**config.mk**
```make
export PLATFORM = asap7
export DESIGN_NAME = zbin_ht_arbiter
export DESIGN_NICKNAME = d
export VERILOG_FILES = /design/src/rtl/zbin_ht_arbiter.sv
export SDC_FILE = /design/constraint.sdc
export NUM_CORES = 1
export LEC_CHECK = 0
export ABC_CLOCK_PERIOD_IN_PS = 447
export BUFFER_PORTS_ARGS = -buffer_cell BUFx2_ASAP7_75t_R
export CAP_MARGIN = 0
export CORE_MARGIN = 1
export CORE_UTILIZATION = 40
export CORNER = BC
export DETAILED_ROUTE_END_ITERATION = 8
export PLACE_DENSITY = 0.71
export SLEW_MARGIN = 20
export SYNTH_ARGS = -nofsm -noshare
export SYNTH_HDL_FRONTEND = slang
export SYNTH_SLANG_ARGS = --single-unit
```
**constraint.sdc**
```tcl
# times in ps, capacitances in fF
create_clock -name clk -period 447 [get_ports clk]
set_clock_uncertainty 20 [all_clocks]
set_input_delay 44.7 -clock clk [delete_from_list [all_inputs] [get_ports clk]]
set_output_delay 44.7 -clock clk [all_outputs]
set_load 1 [all_outputs]
```
**src/rtl/zbin_ht_arbiter.sv**
```systemverilog
// zbin_ht_arbiter: collects per-z-bin HT/jet counts, scans for the max-HT bin
// and streams that bin's jets out with valid/last framing.
module zbin_ht_arbiter #(
    parameter int NZ     = 8,
    parameter int HT_W   = 9,
    parameter int NUM_W  = 8,
    parameter int JET_W  = 32,
    parameter int ADDR_W = 8,
    parameter int ZSEL_W = 4
) (
    input  logic                clk,
    input  logic                reset,
    input  logic                start,
    input  logic [NZ-1:0]       zbin_done,
    input  logic [NZ*HT_W-1:0]  ht_in,
    input  logic [NZ*NUM_W-1:0] num_in,
    input  logic [NZ*JET_W-1:0] jet_in,
    input  logic                rd_req,
    output logic [ADDR_W-1:0]   jet_addr,
    output logic [JET_W-1:0]    jet_out,
    output logic                jet_valid,
    output logic                jet_last,
    output logic [HT_W-1:0]     ht_max,
    output logic [NUM_W-1:0]    n_max,
    output logic [ZSEL_W-1:0]   z_max,
    output logic                sel_valid,
    output logic                busy,
    output logic                abort
);
    localparam int IW = ZSEL_W + 1;

    typedef enum logic [2:0] {IDLE, COLLECT, SCAN, READY, READ, DRAIN} state_t;

    state_t            state, state_nxt;
    logic [NZ-1:0]     done_reg;
    logic [HT_W-1:0]   ht_reg [NZ];
    logic [NUM_W-1:0]  num_reg [NZ];
    logic [IW-1:0]     idx;
    logic [HT_W-1:0]   best_ht, cur_ht;
    logic [ZSEL_W-1:0] best_sel;
    logic [NUM_W-1:0]  best_num, cnt;
    logic [JET_W-1:0]  sel_jet;
    logic              v1, v2, l1, l2, restart, last_addr;

    assign busy      = state != IDLE;
    assign restart   = start && state != IDLE;
    assign last_addr = cnt == n_max - NUM_W'(1);

    always_comb begin
        cur_ht   = '0;
        best_num = '0;
        sel_jet  = '0;
        for (int i = 0; i < NZ; i++) begin
            if (idx == IW'(i)) cur_ht = ht_reg[i];
            if (best_sel == ZSEL_W'(i)) best_num = num_reg[i];
            if (z_max == ZSEL_W'(i)) sel_jet = jet_in[i*JET_W +: JET_W];
        end
    end

    always_comb begin
        state_nxt = state;
        if (restart) state_nxt = COLLECT;
        else case (state)
            IDLE:    state_nxt = start ? COLLECT : IDLE;
            COLLECT: state_nxt = &done_reg ? SCAN : COLLECT;
            SCAN:    state_nxt = idx == IW'(NZ) ? READY : SCAN;
            READY:   state_nxt = !rd_req ? READY : (n_max == '0 ? IDLE : READ);
            READ:    state_nxt = last_addr ? DRAIN : READ;
            DRAIN:   state_nxt = (v1 || v2) ? DRAIN : IDLE;
            default: state_nxt = IDLE;
        endcase
    end

    // One extra SCAN cycle at idx==NZ registers the winner, giving NZ+2 edges
    // from the last done sample to sel_valid.
    always_ff @(posedge clk) begin
        if (reset) begin
            state     <= IDLE;
            done_reg  <= '0;
            for (int i = 0; i < NZ; i++) begin
                ht_reg[i]  <= '0;
                num_reg[i] <= '0;
            end
            idx       <= '0;
            best_ht   <= '0;
            best_sel  <= '0;
            cnt       <= '0;
            v1        <= 1'b0;
            v2        <= 1'b0;
            l1        <= 1'b0;
            l2        <= 1'b0;
            jet_addr  <= '0;
            jet_out   <= '0;
            jet_valid <= 1'b0;
            jet_last  <= 1'b0;
            ht_max    <= '0;
            n_max     <= '0;
            z_max     <= '0;
            sel_valid <= 1'b0;
            abort     <= 1'b0;
        end else begin
            state     <= state_nxt;
            abort     <= restart;
            v1        <= state == READ && !restart;
            l1        <= state == READ && !restart && last_addr;
            v2        <= v1 && !restart;
            l2        <= l1 && !restart;
            jet_valid <= v2 && !restart;
            jet_last  <= l2 && !restart;
            if (v2) jet_out <= sel_jet;
            if (start) begin
                done_reg  <= '0;
                sel_valid <= 1'b0;
                idx       <= '0;
            end else case (state)
                COLLECT: begin
                    idx <= '0;
                    for (int i = 0; i < NZ; i++) begin
                        if (zbin_done[i] && !done_reg[i]) begin
                            ht_reg[i]   <= ht_in[i*HT_W +: HT_W];
                            num_reg[i]  <= num_in[i*NUM_W +: NUM_W];
                            done_reg[i] <= 1'b1;
                        end
                    end
                end
                SCAN: begin
                    if (idx == IW'(NZ)) begin
                        ht_max    <= best_ht;
                        n_max     <= best_num;
                        z_max     <= best_sel;
                        sel_valid <= 1'b1;
                    end else begin
                        if (idx == '0 || cur_ht > best_ht) begin
                            best_ht  <= cur_ht;
                            best_sel <= ZSEL_W'(idx);
                        end
                        idx <= idx + IW'(1);
                    end
                end
                READY: begin
                    if (rd_req) begin
                        cnt <= '0;
                        if (n_max == '0) sel_valid <= 1'b0;
                    end
                end
                READ: begin
                    jet_addr <= ADDR_W'(cnt);
                    cnt      <= cnt + NUM_W'(1);
                end
                DRAIN: begin
                    if (!v1 && !v2) sel_valid <= 1'b0;
                end
                default: ;
            endcase
        end
    end
endmodule

```
==> results of run 1 <==
## layer usage
layer  vias to the layer above  part of all wire  track usage
M1                        7230                 -            -
M2                        9945              0.30        0.285
M3                        2171              0.49        0.285
M4                         322              0.16       0.0519
M5                           4             0.051       0.0383
M6                           0           0.00071            0
M7                           -                 0            0
## worst max path at each step
stage,depth (start not counted),endpoint
floorplan,12,best_ht[6]
CTS,10,best_ht[6]
global route,10,best_ht[6]
detailed placement,10,best_ht[8]
finish,10,best_ht[6]
global placement,10,best_ht[6]
## worst max-delay path, delay by kind of cell, from the launching register on
| kind | cells | cell delay [ps] |
|---|---|---|
| AOI/OAI and AO/OA | 2 | 53 |
| DFF | 1 | 70 |
| and+or+nand+nor | 7 | 234 |
| xor gates and xnor gates | 1 | 28 |
## kinds of logic after synthesis
logic type / Yosys count / share of synthesized area
AOI/OAI and AO/OA: 495 / 0.312
adders and majority gates: 3 / 0.00218
buffers and inverters: 360 / 0.107
and+or+nand+nor: 344 / 0.175
DFF: 242 / 0.390
xor gates and xnor gates: 15 / 0.0135
## repair_timing
item	4_1_cts	5_1_grt
hold endpoints to repair	191	192
hold buffers	408	207
endpoints found under the setup margin	0	0
## power by group through the flow
stage                     clock network [W]  registers [W]   logic, W
after global placement                    0       0.000876   0.000147
after global routing               0.000707       0.000851   0.000264
final                              0.000683       0.000851   0.000257
after detailed placement                  0       0.000876   0.000148
after floorplan                           0       0.000874  0.0000615
after CTS                          0.000678       0.000851   0.000213
## area by class of cell
| type | instances | area, µm² | share of cell area |
|---|---|---|---|
| multi-input combinational | 857 | 90.8 | 0.344 |
| timing repair buffer | 1100 | 80.5 | 0.304 |
| sequential | 242 | 70.6 | 0.267 |
| inverter | 253 | 11.1 | 0.0419 |
| clock buffer | 42 | 6.66 | 0.0252 |
| tap | 156 | 4.55 | 0.0172 |
| clock inverter | 2 | 0.146 | 0.000552 |
## per-stage QoR
stage / hold slack [ps] / util / setup WS, ps / cell area, µm² / cells
3_5_place_dp: 13.4 / 0.476 / 35.4 / 213 / 1993
2_1_floorplan: 12.7 / - / 94.3 / 181 / 1459
5_1_grt: 0.449 / 0.591 / 23.6 / 264 / 2652
4_1_cts: -27.8 / 0.558 / 37.7 / 249 / 2445
6_report: 4.49 / 0.591 / 31.7 / 264 / 2652
3_3_place_gp: 13.1 / 0.476 / 42.6 / 213 / 1993
## cells in the final DEF, fill, tap and decap left out, drive strengths merged, types with 4 or more instances in the layout
master  Yosys  routed
NOR2       26      26
AND5        7       7
OA21       19      19
OR4        24      24
OR5         7       7
NAND2      26      26
INV       253     255
OAI22      28      28
AND3       31      31
OAI21       8       8
OA22       22      22
AOI211     10      10
BUF       107    1142
AO21      186     186
AOI21      11      11
AO32       21      21
AO221      29      29
AND2       13      13
OA211      74      74
XNOR2      12      12
DFFHQN    242     242
OR2        13      13
OR3       178     178
AO22       83      83
NAND3       4       4
AND4       15      15
==> flow_summary.toml, run 1 <==
[power_and_ir_drop]
p_leak_nw = 174
ir_worst_vdd_uv = 2810
p_clk_frac = 0.381
comb_power_share = 0.143
power_density_mw_per_mm2 = 6770
seqPwrFrac = 0.475
power.internal_w = 0.00138
power.switching_w = 0.000408
power_w = 0.00179
netSwitchingFraction = 0.228

[route]
m2_length_um = 2090
avgViaCountPerCell = 7.42
wl_per_cell_um = 2.66
drc = 0
m3_length_um = 3440
ant_nets = 0
vias = 19672
drt-pass1-iter-count = 7
first_iter_violations = 500
wl_um = 7050
wl_m4_um = 1150

[hold_path]
hold_class = "in -> reg"
min_path_cells = 6
min_to = "state[1]"
hold_path_startpoint = "rd_req"

[synthesis]
ys_warn_count = 1
netlist_top_cells_area = "DFFHQNx1 39%, AO21x1 9.0%, OR3x1 8.6%"
syn-num-nets = 1863
seq_area_frac_synth = 0.390
post_synth_num_cell_types = 39
synth_top_area_cell = "DFFHQNx1"
async_flop_share = 0
ys.flop_type = "DFFHQNx1"
yosys_register_bits = 242
synth_commonest_cells = "252 x INVx1, 242 x DFFHQNx1, 186 x AO21x1"
synth_area_um2 = 181
yosysMostFrequentCell = "INVx1"
syn_inst = 1459
synth_top_area_share = 0.390
avgSynthCellArea_um2 = 0.124

[floorplan]
dieArea_um2 = 541
initial_utilization = 0.404
ios = 470
die_h_um = 23.3
die_w_um = 23.3
core-area_um2 = 447
rows = 78

[timing]
hold_viol = 0
tightest_slew_ps = 176
rsz0062_at_grt = "false"
finalSetupViolations = 0
fin_crit_ps = 415
finalMaxSlewViolations = 0
relSlewSlack = 0.449
setup_tns_ps = 0
fmax_mhz = 2410
period_share = 0.929

[layout]
final_nets = 2886
largest_reg_flops = 72
n_antenna_cell = 0
area_growth_pct = 46.2
drive_above_1_share = 0.524
final.fill_count = 1781

[clock_network]
cts_setup_buffers = 0
cts_tree = "built"
numCtsBuffers = 28
cts_buffer_depth = 3
cts.sinks = 242
cts_resized = 0
clock-root-buffer = "BUFx4"
path_clk_slew_ps = 13
htree_levels = 1
insertion_delay_ps = 77

[critical_path]
slowest_delay_ps = 70
crit_chain = "NAND3x1 > OR3x1 > OA22x2 > AND4x1 > XNOR2x2 > OR4x1 > OR4x1 > NAND3x2 > NOR2x2 > OA211x2"
worstPathArrival_ps = 468
crit_fanout = 14
cpMostUsedCell = "OR4x1"
reg2reg_to = "best_ht[6]"
crit_type = "reg -> reg"
r2r_start = "idx[3]"
crit_path_start_kind = "flip-flop"
slowest_stage = "DFFHQNx1"
setup.worst_path.start = "idx[3]"
end_kind = "flip-flop"
reg2reg_depth = 10
worstPathRequired_ps = 500
r2r_slack_ps = 32

[grt]
grt_overflow = 0
grt_max_degree = 123
grt_pass1_vias = 16865
grtUsageTotal = 0.136
grt_pass1_wl_um = 9380

[job]
drv_cap = 0

[place]
gp_congestion = 0.621
io_buffer_count = 469
dp_hpwl_um = 4540

[outcome]
status = "finished clean"
No activity file was read; power rests on OpenSTA's default activity.
==> run 2, diff against run 1 <==
Settings changed: BUFFER_PORTS_ARGS -buffer_cell BUFx2_ASAP7_75t_R to -buffer_cell BUFx3_ASAP7_75t_R.
==> run 2 against run 1 <==
Net effect:
- cell count grew 0.38%
- setup slack lost 4.0 ps
- sequential power is essentially flat
- highest routed layer is now M7
==> flow_summary.toml, run 2 (same netlist as run 1, synthesis figures left out) <==
[clock_network]
cts_resized = 0
cts_buffer_depth = 3
cts_setup_buffers = 0
insertion_delay_ps = 77
path_clk_slew_ps = 13
cts_tree = "built"
numCtsBuffers = 28
htree_levels = 1
clock-root-buffer = "BUFx4"
cts.sinks = 242

[place]
dpl_cell_area_um2 = 220
dp_hpwl_um = 4620
gp_congestion = 0.617
io_buffer_count = 469

[critical_path]
crit_fanout = 14
worstPathArrival_ps = 471
crit_path_start_kind = "flip-flop"
end_kind = "flip-flop"
worstPathRequired_ps = 498
crit_type = "reg -> reg"

[layout]
final.fill_count = 1827
final_common_cell = "BUFx2"
area_growth_pct = 50.8
largest_reg_flops = 72
fin_area_um2 = 273
final_cell_mix = "620 x BUFx2, 486 x BUFx3, 252 x INVx1, 242 x DFFHQNx1, 186 x AO21x1"
final_nets = 2889
drive_above_1_share = 0.526
n_antenna_cell = 0

[grt]
grt_pass1_wl_um = 9490
grtUsageTotal = 0.138
grt_pass1_vias = 16912
grt_overflow = 0
grt_max_degree = 81

[timing]
relSlewSlack = 0.447
tightest_slew_ps = 177
finalSetupViolations = 0
setup_tns_ps = 0
fmax_mhz = 2390
hold_viol = 0
period_share = 0.938
fin_crit_ps = 419
rsz0062_at_grt = "false"
finalMaxSlewViolations = 0

[route]
wl_m4_um = 1180
m3_length_um = 3470
drt-pass1-iter-count = 4
drc = 0
first_iter_violations = 445
avgViaCountPerCell = 7.44
wl_per_cell_um = 2.69
m2_length_um = 2140
vias = 19794
ant_nets = 0
wl_um = 7170
highest_layer = "M7"

[job]
drv_cap = 0

[floorplan]
core-area_um2 = 447
die_w_um = 23.3
ios = 470
die_h_um = 23.3
dieArea_um2 = 541
initial_utilization = 0.404
rows = 78

[hold_path]
hold_class = "in -> reg"

[power_and_ir_drop]
p_leak_nw = 187
ir_worst_vdd_uv = 2830
power_density_mw_per_mm2 = 6940

[outcome]
status = "finished clean"
## run 2: critical path, cell delays in order, from the launching register on
cell	delay (ps)
DFFHQNx1	71
NAND3x1	47
OR3x1	33
OA22x2	24
AND4x1	30
XNOR2x2	28
OR4x1	29
OR4x1	34
NAND3x2	31
NOR2x2	30
OA211x2	31
## run 2: what timing repair did
item,CTS,global route
setup endpoints to repair,0,0
hold buffers,411,205
hold endpoints to repair,202,174
## run 2: cell type report
| type | count | area (µm²) | share of cell area |
|---|---|---|---|
| Timing Repair Buffer | 1103 | 87.6 | 0.321 |
| Sequential cell | 242 | 70.6 | 0.259 |
| Multi-Input combinational cell | 857 | 90.8 | 0.333 |
| Tap cell | 156 | 4.55 | 0.0167 |
| Clock buffer | 51 | 7.95 | 0.0292 |
| Inverter | 253 | 11.1 | 0.0407 |
## run 2: worst paths after layout
path / from / end / slack, ps / cells past startpoint
max: idx[3] / best_ht[8] / 28 / 10
min: jet_in[47] / jet_out[15] / 7 / 5
max reg2reg: idx[3] / best_ht[8] / 28 / 10
min reg2reg: l1 / l2 / 10 / 1
## run 2: stage by stage
stage / total power (W) / worst slack, ps / utilization / hold WS (ps) / cells
2_1_floorplan: 0.000935 / 94.3 / - / 12.7 / 1459
6_report: 0.00189 / 27.7 / 0.610 / 6.55 / 2662
3_3_place_gp: 0.00105 / 41.5 / 0.492 / 12.9 / 1995
5_1_grt: 0.00192 / 23.5 / 0.610 / 2.15 / 2662
4_1_cts: 0.00184 / 35.5 / 0.576 / -25.3 / 2457
3_5_place_dp: 0.00105 / 32.5 / 0.492 / 13.1 / 1995
## run 2: metal layers
metal  vias to the layer above  GRT usage
M1                        7243          -
M2                       10068      0.297
M3                        2134      0.284
M4                         335     0.0491
M5                           8     0.0411
M6                           6   0.000347
M7                           -   0.000837
## run 2: where the power goes
part	internal, W	switching (W)
clock network	0.000444	0.000310
logic	0.000191	0.0000955
registers	0.000839	0.0000120
total	0.00147	0.000418
==> run 3, diff against run 2 <==
Settings changed: BUFFER_PORTS_ARGS -buffer_cell BUFx3_ASAP7_75t_R to default, CORE_MARGIN 1 to default, DONT_BUFFER_PORTS from default to 1, HOLD_SLACK_MARGIN from default to 10.0, PLACE_DENSITY 0.71 to 0.62.
==> run 3 against run 2 <==
Net effect:
- the run now ends with negative hold slack unresolved
- core utilization decreased by 8.1 points
- clock power decreased by 6.2%
- sequential power about the same
- critical endpoint is now best_ht[6]
==> flow_summary.toml, run 3 (same netlist as run 1, synthesis figures left out) <==
[layout]
final_cell_mix = "700 x BUFx2, 252 x INVx1, 242 x DFFHQNx1, 186 x AO21x1, 178 x OR3x1"
multi_input_area_um2 = 90.8
fin_area_um2 = 236
area_growth_pct = 30.7
n_antenna_cell = 0
register_area_um2 = 70.6
final_common_cell = "BUFx2"
largest_reg_flops = 72
final_nets = 2494
drive_above_1_share = 0.437
final.fill_count = 1740

[route]
m2_length_um = 1980
first_iter_violations = 377
avgViaCountPerCell = 7.74
highest_layer = "M5"
m3_length_um = 3180
drc = 0
ant_nets = 0
wl_um = 6610
wl_per_cell_um = 2.92
drt-pass1-iter-count = 4
vias = 17538
wl_m4_um = 1040

[critical_path]
crit_path_start_kind = "flip-flop"
cpMostUsedCell = "OR4x1"
crit_chain = "NAND3x1 > OR3x1 > OA22x2 > AND4x1 > XNOR2x2 > OR4x1 > OR4x1 > NAND3x2 > NOR2x2 > OA211x2"
path_delay_family = "simple AND/OR/NAND/NOR gates"
slowest_stage = "DFFHQNx1"
slowest_delay_ps = 70
path_buf_inv = 0
r2r_slack_ps = 32
worstPathRequired_ps = 499
end_kind = "flip-flop"
worstPathArrival_ps = 468
crit_fanout = 14
crit_type = "reg -> reg"

[clock_network]
clock-root-buffer = "BUFx4"
cts_setup_buffers = 0
holdBufCountCts = 315
path_clk_slew_ps = 13
numCtsBuffers = 28
cts.sinks = 242
insertion_delay_ps = 77
cts_buffer_depth = 3
cts_tree = "built"
htree_levels = 1

[place]
gp_congestion = 0.628
io_buffer_count = 0
pre_cts_ws_ps = 34.9
dpl_cell_area_um2 = 178
dp_hpwl_um = 4330

[timing]
hold_viol = 69
fin_crit_ps = 415
tightest_slew_ps = 177
hold_slack_ps = -27.5
fmax_mhz = 2410
finalSetupViolations = 0
period_share = 0.929
finalMaxSlewViolations = 0
rsz0062_at_grt = "false"
relSlewSlack = 0.448
setup_tns_ps = 0
fin_ws_ps = 31.6

[power_and_ir_drop]
ir_worst_vdd_uv = 3680
power_w = 0.00173
power_density_mw_per_mm2 = 7340
p_leak_nw = 158

[hold_path]
hold_class = "in -> reg"

[floorplan]
die_h_um = 23.3
dieArea_um2 = 541
initial_utilization = 0.404
core-area_um2 = 447
die_w_um = 23.3
ios = 470
rows = 78

[grt]
grt_max_degree = 120
grt_pass1_vias = 13895
grtUsageTotal = 0.122
grt_overflow = 0
grt_pass1_wl_um = 8230

[outcome]
violations = "negative hold slack"
status = "finished, violations left"

[job]
drv_cap = 0
[run 3: path summary, 6_finish.rpt]
path,from,end,depth (start not counted)
setup / recovery,idx[3],best_ht[6],10
hold / removal,num_in[28],num_reg[0][28],3
setup reg to reg,idx[3],best_ht[6],10
hold reg to reg,l1,l2,1
[run 3: cell type report]
type                       count  area share
clock buffer                  46      0.0298
clock inverter                 3     0.00105
inverter                     253      0.0469
multi-input combinational    857       0.385
sequential                   242       0.299
tap                          156      0.0193
timing repair buffer         708       0.220
[run 3: tightest hold or removal path, stage by stage]
cell and delay [ps]:
BUFx2 11, AO21x1 14, BUFx2 12
[run 3: per-layer routing]
| metal | vias up | track usage |
|---|---|---|
| M1 | 6451 | - |
| M2 | 8958 | 0.243 |
| M3 | 1779 | 0.250 |
| M4 | 350 | 0.0578 |
| M5 | 0 | 0.0452 |
| M6 | 0 | 0 |
| M7 | - | 0 |
[run 3: through the flow]
stage	instances	hold slack, ps	util
detailed placement	1521	13.1	0.399
floorplan	1459	12.7	-
global route	2265	-33.2	0.529
CTS	1885	-32.5	0.467
global placement	1521	13.1	0.399
finish	2265	-27.5	0.529
[run 3: power breakdown]
part | total [W] | switching, W | internal [W]
clock network | 0.000707 | 0.000310 | 0.000397
logic | 0.000175 | 0.0000695 | 0.000105
registers | 0.000851 | 0.0000120 | 0.000839
